File: src/rtl/code_lock_ctrl.sv
`default_nettype none
// ============================================================================
//  Module      : code_lock_ctrl
//  Description : Keypad code lock with failure lockout, auto-relock and
//                in-field code reprogramming.
//  Revision    : 1.0 - initial release
// ============================================================================
module code_lock_ctrl #(
    parameter int                    CODE_LEN       = 4,
    parameter logic [CODE_LEN*4-1:0] DEFAULT_CODE   = 16'h2327,
    parameter int                    MAX_FAILS      = 3,
    parameter int                    OPEN_CYCLES    = 1000,
    parameter int                    LOCKOUT_CYCLES = 5000,
    parameter int                    ENTRY_TO       = 500
) (
    input  logic       i_clk,
    input  logic       i_rst,
    input  logic [3:0] i_code,
    input  logic       i_code_vld,
    input  logic       i_close,
    input  logic       i_prog,
    output logic       o_open,
    output logic       o_locked_out,
    output logic       o_fail,
    output logic       o_prog_done
);

    localparam int c_CW   = CODE_LEN * 4;
    localparam int c_DCW  = $clog2(CODE_LEN + 1);
    localparam int c_TMAX = (OPEN_CYCLES > LOCKOUT_CYCLES) ? OPEN_CYCLES : LOCKOUT_CYCLES;
    localparam int c_TW   = $clog2(c_TMAX + 1);
    localparam int c_IW   = $clog2(ENTRY_TO + 1);
    localparam int c_FW   = $clog2(MAX_FAILS + 1);

    typedef enum logic [2:0] {
        ST_ENTRY   = 3'd0,
        ST_CHECK   = 3'd1,
        ST_OPEN    = 3'd2,
        ST_PROG    = 3'd3,
        ST_LOCKOUT = 3'd4
    } state_t;

    state_t            r_state, w_state_nxt;
    logic [c_CW-1:0]   r_buf, w_buf_nxt, r_code, w_code_nxt, w_shifted;
    logic [c_DCW-1:0]  r_cnt, w_cnt_nxt;
    logic [c_IW-1:0]   r_idle, w_idle_nxt;
    logic [c_TW-1:0]   r_timer, w_timer_nxt;
    logic [c_FW-1:0]   r_fails, w_fails_nxt;
    logic              r_fail, w_fail_nxt, r_prog_done, w_prog_done_nxt;
    logic              w_digit_ok, w_last_digit, w_idle_expired, w_attempt_fail;

    assign w_shifted      = (r_buf << 4) | c_CW'(i_code);
    assign w_digit_ok     = (i_code <= 4'd9);
    assign w_last_digit   = (r_cnt == c_DCW'(CODE_LEN - 1));
    assign w_idle_expired = (r_idle == c_IW'(ENTRY_TO - 1));

    // One shared timer: the open and lockout intervals never overlap.
    always_comb begin
        w_state_nxt     = r_state;
        w_buf_nxt       = r_buf;
        w_cnt_nxt       = r_cnt;
        w_idle_nxt      = r_idle;
        w_timer_nxt     = r_timer;
        w_fails_nxt     = r_fails;
        w_code_nxt      = r_code;
        w_fail_nxt      = 1'b0;
        w_prog_done_nxt = 1'b0;
        w_attempt_fail  = 1'b0;

        case (r_state)
            ST_ENTRY: begin
                if (i_code_vld) begin
                    if (!w_digit_ok) begin
                        w_attempt_fail = 1'b1;
                    end else begin
                        w_buf_nxt  = w_shifted;
                        w_idle_nxt = '0;
                        if (w_last_digit) begin
                            w_cnt_nxt   = c_DCW'(CODE_LEN);
                            w_state_nxt = ST_CHECK;
                        end else begin
                            w_cnt_nxt = r_cnt + 1'b1;
                        end
                    end
                end else if (r_cnt != '0) begin
                    if (w_idle_expired) begin
                        w_buf_nxt  = '0;
                        w_cnt_nxt  = '0;
                        w_idle_nxt = '0;
                    end else begin
                        w_idle_nxt = r_idle + 1'b1;
                    end
                end
            end
            ST_CHECK: begin
                if (r_buf == r_code) begin
                    w_state_nxt = ST_OPEN;
                    w_fails_nxt = '0;
                    w_timer_nxt = c_TW'(OPEN_CYCLES);
                    w_buf_nxt   = '0;
                    w_cnt_nxt   = '0;
                    w_idle_nxt  = '0;
                end else begin
                    w_attempt_fail = 1'b1;
                end
            end
            ST_OPEN: begin
                if (i_close) begin
                    w_state_nxt = ST_ENTRY;
                    w_timer_nxt = '0;
                end else if (i_prog) begin
                    w_state_nxt = ST_PROG;
                end else if (r_timer <= c_TW'(1)) begin
                    w_state_nxt = ST_ENTRY;
                    w_timer_nxt = '0;
                end else begin
                    w_timer_nxt = r_timer - 1'b1;
                end
            end
            ST_PROG: begin
                // Timer is left untouched here so an aborted program resumes it.
                if (i_close) begin
                    w_state_nxt = ST_ENTRY;
                    w_timer_nxt = '0;
                    w_buf_nxt   = '0;
                    w_cnt_nxt   = '0;
                    w_idle_nxt  = '0;
                end else if (i_code_vld) begin
                    if (!w_digit_ok || w_last_digit) begin
                        w_state_nxt = ST_OPEN;
                        w_buf_nxt   = '0;
                        w_cnt_nxt   = '0;
                        w_idle_nxt  = '0;
                        if (w_digit_ok) begin
                            w_code_nxt      = w_shifted;
                            w_prog_done_nxt = 1'b1;
                            w_timer_nxt     = c_TW'(OPEN_CYCLES);
                        end
                    end else begin
                        w_buf_nxt  = w_shifted;
                        w_cnt_nxt  = r_cnt + 1'b1;
                        w_idle_nxt = '0;
                    end
                end else if (r_cnt != '0) begin
                    if (w_idle_expired) begin
                        w_state_nxt = ST_OPEN;
                        w_buf_nxt   = '0;
                        w_cnt_nxt   = '0;
                        w_idle_nxt  = '0;
                    end else begin
                        w_idle_nxt = r_idle + 1'b1;
                    end
                end
            end
            ST_LOCKOUT: begin
                if (r_timer <= c_TW'(1)) begin
                    w_state_nxt = ST_ENTRY;
                    w_timer_nxt = '0;
                end else begin
                    w_timer_nxt = r_timer - 1'b1;
                end
            end
            default: w_state_nxt = ST_ENTRY;
        endcase

        if (w_attempt_fail) begin
            w_fail_nxt = 1'b1;
            w_buf_nxt  = '0;
            w_cnt_nxt  = '0;
            w_idle_nxt = '0;
            if (r_fails >= c_FW'(MAX_FAILS - 1)) begin
                w_state_nxt = ST_LOCKOUT;
                w_fails_nxt = '0;
                w_timer_nxt = c_TW'(LOCKOUT_CYCLES);
            end else begin
                w_state_nxt = ST_ENTRY;
                w_fails_nxt = r_fails + 1'b1;
            end
        end
    end

    always_ff @(posedge i_clk) begin
        if (i_rst) begin
            r_state     <= ST_ENTRY;
            r_code      <= DEFAULT_CODE;
            r_buf       <= '0;
            r_cnt       <= '0;
            r_idle      <= '0;
            r_timer     <= '0;
            r_fails     <= '0;
            r_fail      <= 1'b0;
            r_prog_done <= 1'b0;
        end else begin
            r_state     <= w_state_nxt;
            r_code      <= w_code_nxt;
            r_buf       <= w_buf_nxt;
            r_cnt       <= w_cnt_nxt;
            r_idle      <= w_idle_nxt;
            r_timer     <= w_timer_nxt;
            r_fails     <= w_fails_nxt;
            r_fail      <= w_fail_nxt;
            r_prog_done <= w_prog_done_nxt;
        end
    end

    assign o_open       = (r_state == ST_OPEN) || (r_state == ST_PROG);
    assign o_locked_out = (r_state == ST_LOCKOUT);
    assign o_fail       = r_fail;
    assign o_prog_done  = r_prog_done;

endmodule
`default_nettype wire

File: config.mk
export PLATFORM = asap7
export DESIGN_NAME = code_lock_ctrl
export DESIGN_NICKNAME = d
export VERILOG_FILES = /design/src/rtl/code_lock_ctrl.sv
export SDC_FILE = /design/constraint.sdc
export NUM_CORES = 1
export LEC_CHECK = 0
export ABC_CLOCK_PERIOD_IN_PS = 340
export BUFFER_PORTS_ARGS = -buffer_cell BUFx3_ASAP7_75t_R
export CAP_MARGIN = 10
export CORE_MARGIN = 1.5
export CORE_UTILIZATION = 36
export CORNER = BC
export CTS_CLUSTER_DIAMETER = 5
export DETAILED_ROUTE_END_ITERATION = 6
export GPL_TIMING_DRIVEN = 0
export SYNTH_ARGS = -nofsm -noshare
export SYNTH_HDL_FRONTEND = slang
export SYNTH_SLANG_ARGS = --single-unit
File: constraint.sdc
# times in ps, capacitances in fF
create_clock -name i_clk -period 340 [get_ports i_clk]
set_input_delay 34 -clock i_clk [delete_from_list [all_inputs] [get_ports i_clk]]
set_output_delay 34 -clock i_clk [all_outputs]
set_load 2 [all_outputs]
Yosys cells after proc, flatten, opt, wreduce, memory -nomap -nowiden
Cells that the tools add are included.

Add/subtract/negate cells: 4. Multipliers: 0. Div/mod/pow operators: 0. Order comparisons: 3. Eq/ne operators: 16. Shifts and indexed selects: 0. Mux-type cells: 63. Bitwise gates (word level): 5. Reduce and logical (&&, ||, !) cells: 14.

Operator list (number): $mux 13 (10); $mux 16 (8); $mux 3 (23); $mux 9 (7); $pmux 13 s4 (1); $pmux 16 s3 (1); $pmux 9 s3 (1); $eq 16x16->1 (1); $or 16x4->16 (1); $ne 3x3->1 const B (5); $ne 5x5->1 const B (3); $pmux 3 s5 (1); $le 13x1->1 const B (1); $sub 13x1->13 const B (1); $add 9x1->9 const B (1); $eq 3x2->1 const B (3); $eq 9x9->1 const B (1); $pmux 3 s3 (1); $mux 2 (4); $reduce_and 7->1 (1); $reduce_bool 3->1 (2); $mux 1 (5); $reduce_and 5->1 (1); $reduce_or 5->1 (1); other kinds (16) (21).

Register bits: 64. Latch bits: 0. Memory bits (writable): 0. Memory bits (read-only): 0. Input bits: 9. Output and inout port bits: 4. Logic and storage cells: 114. Memories kept: 0.

Logic depth before layout (Yosys ltp)
Gate-level depths: netlist of the first run.

Word-level depth: 9. Mapped depth: 9. Mapped depth without buffers: 6.

Least setup slack after synthesis of the first run
OpenSTA, ideal clock, no wires.

Path type: reg-to-reg. Start point: reg r_buf[11]. End point: reg r_buf[1]. Library setup time: 13.7 ps. Data arrival time: 236.3 ps. Data required time: 326.3 ps. Slack: 90.0 ps. Stages on the path, launching flop included: 10. Buffers on the path: 3. Period minus slack after synthesis: 250.0 ps. Cell sequence: DFFHQNx1 -> XOR2x2 -> OR4x1 -> OR5x1 -> OA21x2 -> BUFx6f -> OR5x1 -> BUFx6f -> BUFx12f -> OAI22x1.

Longest elaborated chain between the ends: 4. Elaborated cells on any way between the ends: 6. Classes of those cells: eq/ne (2); mux (2); reduce/logical (2).

RTL lines: from (decl) (line 44) `logic [c_CW-1:0] r_buf, w_buf_nxt, r_code, w_code_nxt, w_shifted;`; from (signal assigned) (line 196) `r_buf <= w_buf_nxt;`; $eq 16x16->1 * (line 96) `if (r_buf == r_code) begin`; $mux 1 (line 96); $pmux 1 s2 (line 70) `case (r_state)`; $reduce_or 2->1 (no line).

Every way passes the cells marked *; elsewhere a longest branch is shown, timed or not. A chain may end at the register's enable or synchronous reset.

Worst setup path in the final report of the first run
Start point: reg r_buf[11]. End point: reg r_buf[9].

Same word-level chain as after synthesis.

==> results of run 1 <==
[worst max path at each step]
| stage | slack (ps) | to | startpoint |
|---|---|---|---|
| floorplan | 90 | r_buf[1] | r_buf[11] |
| global placement | 71 | r_idle[7] | r_buf[11] |
| detailed placement | 72 | r_idle[5] | r_buf[11] |
| CTS | 67 | r_buf[8] | r_buf[6] |
| global route | 58 | r_buf[8] | r_buf[6] |
| finish | 65 | r_buf[9] | r_buf[11] |
[layout by cell type (no fill, tap or decap), types with 10 or more instances in the layout]
master and count:
OAI22x1 16, XOR2x2 17, NOR2x1 17, INVx1 45, BUFx3 13, OR3x1 12, BUFx2 21, AO21x1 26
AND2x2 15, AND4x1 10, OA211x2 19, NAND2x1 33, DFFHQNx1 64, OA21x2 33, AND3x1 19
[flip-flops by register name (all words and copies together), names as in the netlist]
register and flops:
o_fail 1, o_prog_done 1, r_buf 16, r_cnt 3, r_code 16, r_fails 2, r_idle 9, r_state 3
r_timer 13
[metal layers]
| metal | GRT usage (%) | routed length (um) | vias to the layer above |
|---|---|---|---|
| M1 | - | - | 1484 |
| M2 | 13.33 | 444 | 2039 |
| M3 | 10.66 | 474 | 148 |
| M4 | 2.183 | 75 | 11 |
| M5 | 0.9159 | 10 | 0 |
| M6 | 0 | 0 | 0 |
| M7 | 0 | 0 | - |
[layout make-up]
cell class / count / area [um^2]
fillers: 704 / 84.83
plain buffers: 20 / 1.808
repair buffers: 17 / 1.414
clock buffers: 11 / 1.268
multi-input cells: 274 / 29.44
well taps: 88 / 2.566
inverters: 45 / 1.968
flip-flops and latches: 64 / 18.66
clock inverters: 5 / 0.4666
[cell families after synthesis]
kind of cell / after synthesis / share of synthesized area [%]
and+or+nand+nor: 134 / 24.14
AOI/OAI and AO/OA: 123 / 27.35
buffers and inverters: 65 / 7.279
DFF: 64 / 35.98
xor gates and xnor gates: 17 / 5.256
[per-stage QoR]
stage	setup slack, ps	util (%)	power, mW	std cells	hold WS, ps
5_1_grt	58.09	40.44	0.5755	524	8.095
3_5_place_dp	72.08	38.96	0.3523	503	38.11
3_3_place_gp	70.78	38.96	0.3523	503	37.70
6_report	65.23	40.44	0.5618	524	10.10
4_1_cts	67.20	40.39	0.5647	523	0.1031
2_1_floorplan	89.99	-	0.3426	403	35.36
[critical path, stage by stage, from the launching register on]
cell and delay, ps:
DFFHQNx1 54, XOR2x2 25, OR4x1 27, OR5x1 35
OA21x2 21, BUFx6f 15, OR5x1 33, BUFx6f 18
BUFx12f 18, OAI22x1 11
[where the power goes]
group / total [mW] / internal (mW) / switching, mW
clock network: 0.219 / 0.100 / 0.119
registers: 0.293 / 0.288 / 0.00513
logic: 0.0502 / 0.0221 / 0.0281
total: 0.562 / 0.410 / 0.152
==> summary.md, run 1 <==
| Metric | Value |
|---|---|
| Status | finished clean |
| Clk Latency, worst-skew pair | 48 ps |
| Placer Congestion | 0.5157 |
| Post-CTS sizing | 0 |
| Top cells by area, synth | DFFHQNx1, OA21x2, NAND2x1 |
| PD cells | 9755 nW/um^2 |
| Worst reg2reg path depth | 9 |
| Fin crit period | 274.8 ps |
| Core Area | 142.4 um^2 |
| Placed cell areas | 55.49 um^2 |
| CTS tree | built |
| Synth warn | 1 |
| Vias per inst | 7.027 |
| Leak pwr | 37.65 nW |
| VDD IR max | 2.536 mV |
| Worst rel slew slack | 76.68% |
| CTS Buffer Depth | 2 |
| Final Cell Area | 57.59 um^2 |
| Skew final | 3.255 ps |
| Synth Instances | 403 |
| Post-Route WL | 1.004 mm |
| Mapped cell area | 51.88 um^2 |
| Critical path class | reg2reg |
| Initial drt markers | 66 |
| Share of post-route cells with drive strength above 1 | 33.94% |
| Yosys cell types | 31 |
| Synth Net Count | 412 |
| Ys async rst share | 0% |
| # diodes | 0 |
| Register area share after synthesis | 35.98% |
| Hold Path Cell Cnt | 4 |
| H-Tree Depth | 3 |
| Worst setup SP type | register |
| Antenna Nets Post-Route | 0 |
| Area leader, netlist | DFFHQNx1 |
| Worst slew pin tran | 74.63 ps |
| Chip height | 15.00 um |
| Post-synth top cells | DFFHQNx1, INVx1, NAND2x1, OA21x2, AO21x1 |
| CP endpoint kind | register |
| Flops & latches, synth | 64 |
| R2R setup slack | 65 ps |
| RSZ-0062 raised after global routing | no |
| DRC Markers | 0 |
| Area share of the largest cell type after synthesis | 35.98% |
| Cell with the most instances after synthesis | DFFHQNx1 |
| Initial Util | 36.43% |
| Vias in the first global route | 3394 |
| Largest net degree at the start of global routing | 13 |
| Die Area | 225.1 um^2 |
| Maxcap violations | 0 |
| CTS Sinks | 64 |
| GRT Total Usage | 5.580% |
| Reg-to-Reg Start | r_buf[11] |
| Setup bufs post-CTS | 0 |
| Sum Neg Setup Slack | 0 ps |
| Final hold vios | 0 |
| Hold Crit Endpoint | r_buf[0] |
| First-pass GRT wire length | 1.642 mm |
| Min-delay worst type | in2reg |
| I/O pin count | 13 |
| Worst EP required | 375 ps |
| Top_reg_cell synth | DFFHQNx1 |
| Final setup viols | 0 |
| Syn Area/Cell | 0.1287 um^2 |
| Pre-antenna DRT Iters | 4 |
| Critical Path AT | 309 ps |
| Chip width | 15.00 um |
| Global route overflow | 0 |
| Reg-to-reg endpoint | r_buf[9] |
| Final Cycle Share | 80.81% |
| Row count | 44 |
| CTS root buf | BUFx4 |
| Hold_buf cts | 4 |
| Fmax achieved | 3639 MHz |
| Crit-path max FO | 10 |
| Fin. max-slew vios | 0 |
| Routed wire length per instance | 1.916 um |
| Synth-to-Final Area Change | 11.02% |
| Worst Min Path Start | i_code[0] |
| Vias | 3682 |
| Clk slew on worst S/H paths | 17 ps |
| Port Buffers | 12 |
| Total CTS buffers | 9 |
| # nets final | 440 |
| DP Wirelength | 726.3 um |
Power figures use the tool's default switching activity.
==> run 2: changes to the inputs <==
- ABC_CLOCK_PERIOD_IN_PS: 340 -> 239
- clock period: 340 -> 239 ps (I/O delays scaled with it)
==> run 2 against run 1 <==
Effect of this change: combinational power is 57% higher; critical path depth shrank 1; clock-buffer cell count rose by 3; sequential power is 42% higher; first-iteration DRC count shrank 47%; setup slack worse by 58 ps; non-clock buffer count increased by 21; via count is 1.2% higher; sequential cell count stayed put; wire length rose by 1.9%.
==> summary.md, run 2 (synthesis gave the netlist of run 1 again) <==
| Metric | Value |
|---|---|
| GRT Total Usage | 5.729% |
| Skew final | 2.821 ps |
| Reg-to-Reg Start | r_buf[6] |
| Chip height | 15.00 um |
| H-Tree Depth | 3 |
| # diodes | 0 |
| Final setup viols | 0 |
| Status | finished clean |
| Reg-to-reg endpoint | r_buf[1] |
| Pre-antenna DRT Iters | 4 |
| Routed wl M4 | 63 um |
| Hold Crit Endpoint | r_buf[1] |
| Antenna Nets Post-Route | 0 |
| Fmax achieved | 4316 MHz |
| First-pass GRT wire length | 1.673 mm |
| R2R setup slack | 7 ps |
| Total CTS buffers | 9 |
| CP endpoint kind | register |
| Vias per inst | 6.835 |
| Critical Path AT | 267 ps |
| Leak pwr | 41.66 nW |
| Crit-path max FO | 10 |
| Placed cell areas | 55.54 um^2 |
| Share of post-route cells with drive strength above 1 | 38.95% |
| Worst EP required | 275 ps |
| DRC Markers | 0 |
| Fin crit period | 231.7 ps |
| VDD IR max | 3.369 mV |
| CTS Buffer Depth | 2 |
| Largest net degree at the start of global routing | 12 |
| CTS root buf | BUFx4 |
| M3 WL post-DR | 471 um |
| Final WS setup | 7.285 ps |
| Worst setup SP type | register |
| Die Area | 225.1 um^2 |
| Post-Route WL | 1.023 mm |
| Worst slew pin tran | 50.56 ps |
| Placer Congestion | 0.5212 |
| Area occupied by multi-input gates | 29.58 um^2 |
| Most frequent cells in the layout | DFFHQNx1, INVx1, NAND2x1, OA21x2, BUFx3 |
| Final Cycle Share | 96.95% |
| Commonest non-fill, non-tap cell in the layout | DFFHQNx1 |
| Vias | 3725 |
| Top layer in use | M5 |
| Chip width | 15.00 um |
| Row count | 44 |
| Routed wire length per instance | 1.877 um |
| Clk Latency, worst-skew pair | 47 ps |
| Clk slew on worst S/H paths | 17 ps |
| RSZ-0062 raised after global routing | no |
| Min-delay worst type | in2reg |
| M2 WL | 465 um |
| Vias in the first global route | 3488 |
| Port Buffers | 12 |
| Sum Neg Setup Slack | 0 ps |
| Synth-to-Final Area Change | 16.27% |
| Worst Min Path Start | i_code[1] |
| Initial drt markers | 35 |
| PD cells | 14740 nW/um^2 |
| Final Hold Slack | 2.099 ps |
| Worst slack, placed | -25.83 ps |
| Final Cell Area | 60.32 um^2 |
| CTS tree | built |
| Fin. max-slew vios | 0 |
| Sequential Area | 18.75 um^2 |
| Core Area | 142.4 um^2 |
| Biggest regs | r_buf x16, r_code x16, r_timer x13 |
| Hold Path Cell Cnt | 4 |
| Worst rel slew slack | 84.20% |
| Final core occ | 42.35% |
| # nets final | 461 |
| Final hold vios | 0 |
| Fillers | 705 |
| Initial Util | 36.43% |
| Worst reg2reg path depth | 8 |
| DP Wirelength | 731.1 um |
| I/O pin count | 13 |
| Global route overflow | 0 |
| Maxcap violations | 0 |
| CTS Sinks | 64 |
| Critical path class | reg2reg |
[run 2: timing repair]
action,in CTS,in global routing
setup endpoints to repair,36,21
gates resized for setup,8,3
hold buffers,7,0
setup buffers,17,3
pin swaps,5,5
hold endpoints to repair,8,0
[run 2: how the worst max path moves through the flow]
| stage | start | end | cells past startpoint |
|---|---|---|---|
| floorplan | r_buf[6] | r_buf[1] | 9 |
| global placement | r_buf[6] | r_buf[1] | 9 |
| detailed placement | r_buf[6] | r_buf[1] | 9 |
| CTS | r_buf[11] | r_buf[5] | 8 |
| global route | r_buf[6] | r_buf[1] | 8 |
| finish | r_buf[6] | r_buf[1] | 8 |
[run 2: through the flow]
step | total power, mW | std cells
6_report | 0.8893 | 545
2_1_floorplan | 0.4876 | 403
3_3_place_gp | 0.5012 | 503
5_1_grt | 0.9089 | 545
3_5_place_dp | 0.5015 | 503
4_1_cts | 0.8924 | 542
[run 2: area by class of cell]
cell class | instances | area share [%]
Buffer | 19 | 2.973
Clock buffer | 14 | 3.553
Clock inverter | 2 | 0.2417
Inverter | 45 | 3.263
Multi-Input combinational cell | 274 | 49.05
Sequential cell | 64 | 31.09
Tap cell | 88 | 4.254
Timing Repair Buffer | 39 | 5.584
[run 2: metal layers]
layer	vias to the layer above	track usage, %
M7	-	0
M6	0	0
M5	0	1.940
M4	20	1.386
M3	157	10.60
M2	2022	13.99
M1	1526	-
[run 2: power by group]
part           switching [mW]  internal, mW
Combinational          0.0422        0.0363
Sequential            0.00651         0.410
Clock                   0.160         0.235
Total                   0.209         0.681
[run 2: worst max-delay path, cell delays in order, from the launching register on]
cell and delay (ps):
DFFHQNx2 45, XOR2x2 21, OR4x1 25, OR5x1 33
OA21x2 20, OR5x1 29, BUFx6f 16, BUFx12f 15
OAI22x1 12
==> run 3: changes to the inputs <==
- BUFFER_PORTS_ARGS: -buffer_cell BUFx3_ASAP7_75t_R -> -buffer_cell BUFx2_ASAP7_75t_R
- CORE_ASPECT_RATIO: unset -> 1.75
==> run 3 against run 2 <==
Effect of this change: register-to-register slack got worse by 3 ps; clock skew increased by 1.0 ps; clock-buffer cell count unchanged; setup slack got worse by 2.7 ps; utilization increased by 0.84 points; combinational power about the same; via count increased by 2.3%; power decreased by 1.5%; hold slack improved by 0.34 ps; sequential share of layout area decreased by 0.37 points; global-route usage increased by 0.24 points; clock power decreased by 3%; largest cell class unchanged; largest power group unchanged.
==> summary.md, run 3 (synthesis gave the netlist of run 1 again) <==
| Metric | Value |
|---|---|
| Worst Min Path Start | i_code[3] |
| Vias in the first global route | 3602 |
| Final WS setup | 4.571 ps |
| Min-delay worst type | in2reg |
| Placer Congestion | 0.5357 |
| Row count | 58 |
| CTS root buf | BUFx4 |
| Crit-path max FO | 10 |
| Most frequent cells in the layout | DFFHQNx1, INVx1, NAND2x1, OA21x2, BUFx2 |
| Port Buffers | 12 |
| Die Area | 228.0 um^2 |
| Fillers | 744 |
| Worst slew pin tran | 53.69 ps |
| Critical path class | reg2reg |
| Hold Crit Endpoint | r_buf[3] |
| Leak pwr | 41.49 nW |
| Skew final | 3.820 ps |
| Vias | 3809 |
| Share of post-route cells with drive strength above 1 | 39.00% |
| PD cells | 14360 nW/um^2 |
| # nets final | 463 |
| CP endpoint kind | register |
| Hold Path Cell Cnt | 4 |
| H-Tree Depth | 3 |
| R2R setup slack | 5 ps |
| DP Wirelength | 825.9 um |
| DRC Markers | 0 |
| Worst reg2reg path depth | 8 |
| Fin. max-slew vios | 0 |
| Worst slack, placed | -24.20 ps |
| Status | finished clean |
| Pwr Total | 875.7 uW |
| CTS Sinks | 64 |
| Worst EP required | 273 ps |
| Core Area | 141.2 um^2 |
| Antenna Nets Post-Route | 0 |
| Chip width | 12.07 um |
| Initial drt markers | 53 |
| Fin cells | 575 |
| Final hold vios | 0 |
| Commonest non-fill, non-tap cell in the layout | DFFHQNx1 |
| Clk Latency, worst-skew pair | 48 ps |
| Maxcap violations | 0 |
| Largest net degree at the start of global routing | 12 |
| Sum Neg Setup Slack | 0 ps |
| RSZ-0062 raised after global routing | no |
| First-pass GRT wire length | 1.758 mm |
| Fmax achieved | 4266 MHz |
| Global route overflow | 0 |
| CTS tree | built |
| Critical Path AT | 268 ps |
| CTS Buffer Depth | 2 |
| I/O pin count | 13 |
| Placed cell areas | 56.18 um^2 |
| Fin crit period | 234.4 ps |
| Final core occ | 43.20% |
| Synth-to-Final Area Change | 17.59% |
| Cell Count Post-Placement | 531 |
| Final Hold Slack | 2.436 ps |
| Final Cycle Share | 98.09% |
| Worst rel slew slack | 83.22% |
| Reg-to-Reg Start | r_buf[9] |
| Vias per inst | 6.624 |
| Final Cell Area | 61.00 um^2 |
| Chip height | 18.88 um |
| Worst setup SP type | register |
| VDD IR max | 2.952 mV |
| Final setup viols | 0 |
| Post-Route WL | 1.120 mm |
| Total CTS buffers | 9 |
| Clk slew on worst S/H paths | 19 ps |
| # diodes | 0 |
| Biggest regs | r_buf x16, r_code x16, r_timer x13 |
| Initial Util | 36.73% |
| Reg-to-reg endpoint | r_buf[7] |
| Routed wire length per instance | 1.948 um |
| Pre-antenna DRT Iters | 4 |
| GRT Total Usage | 5.971% |
[run 3: cell types whose count changed in the layout (fill, tap and decap cells not counted)]
cell      change
INVx5         +1
BUFx2        +10
INVx3         -1
DFFHQNx1      +1
BUFx24        -1
BUFx12        +2
DFFHQNx2      -1
BUFx6f        -1
BUFx4f        -2
BUFx3         -6
[run 3: critical path, stage by stage, from the launching register on]
cell	delay, ps
DFFHQNx2	45
XOR2x2	21
OR4x1	24
OR5x1	31
OA21x2	23
OR5x1	30
BUFx6f	16
BUFx12f	15
OAI22x1	11
[run 3: cell type report]
type,count,area (um^2),area share [%]
clock buffer,14,2.012,3.298
tap,116,3.383,5.545
multi-input combinational,274,29.58,48.49
sequential,64,18.74,30.71
clock inverter,2,0.1750,0.2868
timing repair buffer,41,3.383,5.545
inverter,45,1.968,3.227
buffer,19,1.764,2.892
[run 3: worst max path at each step]
stage,endpoint,start
floorplan,r_buf[1],r_buf[6]
global route,r_buf[4],r_buf[8]
CTS,r_buf[7],r_buf[11]
finish,r_buf[7],r_buf[9]
detailed placement,r_buf[15],r_buf[8]
global placement,r_buf[15],r_buf[10]
[run 3: routing by layer]
layer / GRT usage, % / wire length (um)
M4: 1.347 / 51
M2: 10.89 / 391
M7: 0 / 0
M3: 14.63 / 657
M6: 0 / 0
M5: 1.562 / 19
[run 3: repair_timing]
item,4_1_cts,5_1_grt
endpoints found under the setup margin,38,25
hold buffers,6,0
endpoints found under the hold margin,6,0
setup buffers,21,2
pin swaps,7,3
resized for setup,8,3
[run 3: power breakdown]
group | switching [mW] | internal [mW] | total, mW | leakage (nW)
Clock | 0.160 | 0.222 | 0.382 | 1.86
Sequential | 0.00634 | 0.409 | 0.416 | 10.5
Combinational | 0.0432 | 0.0351 | 0.0784 | 29.2
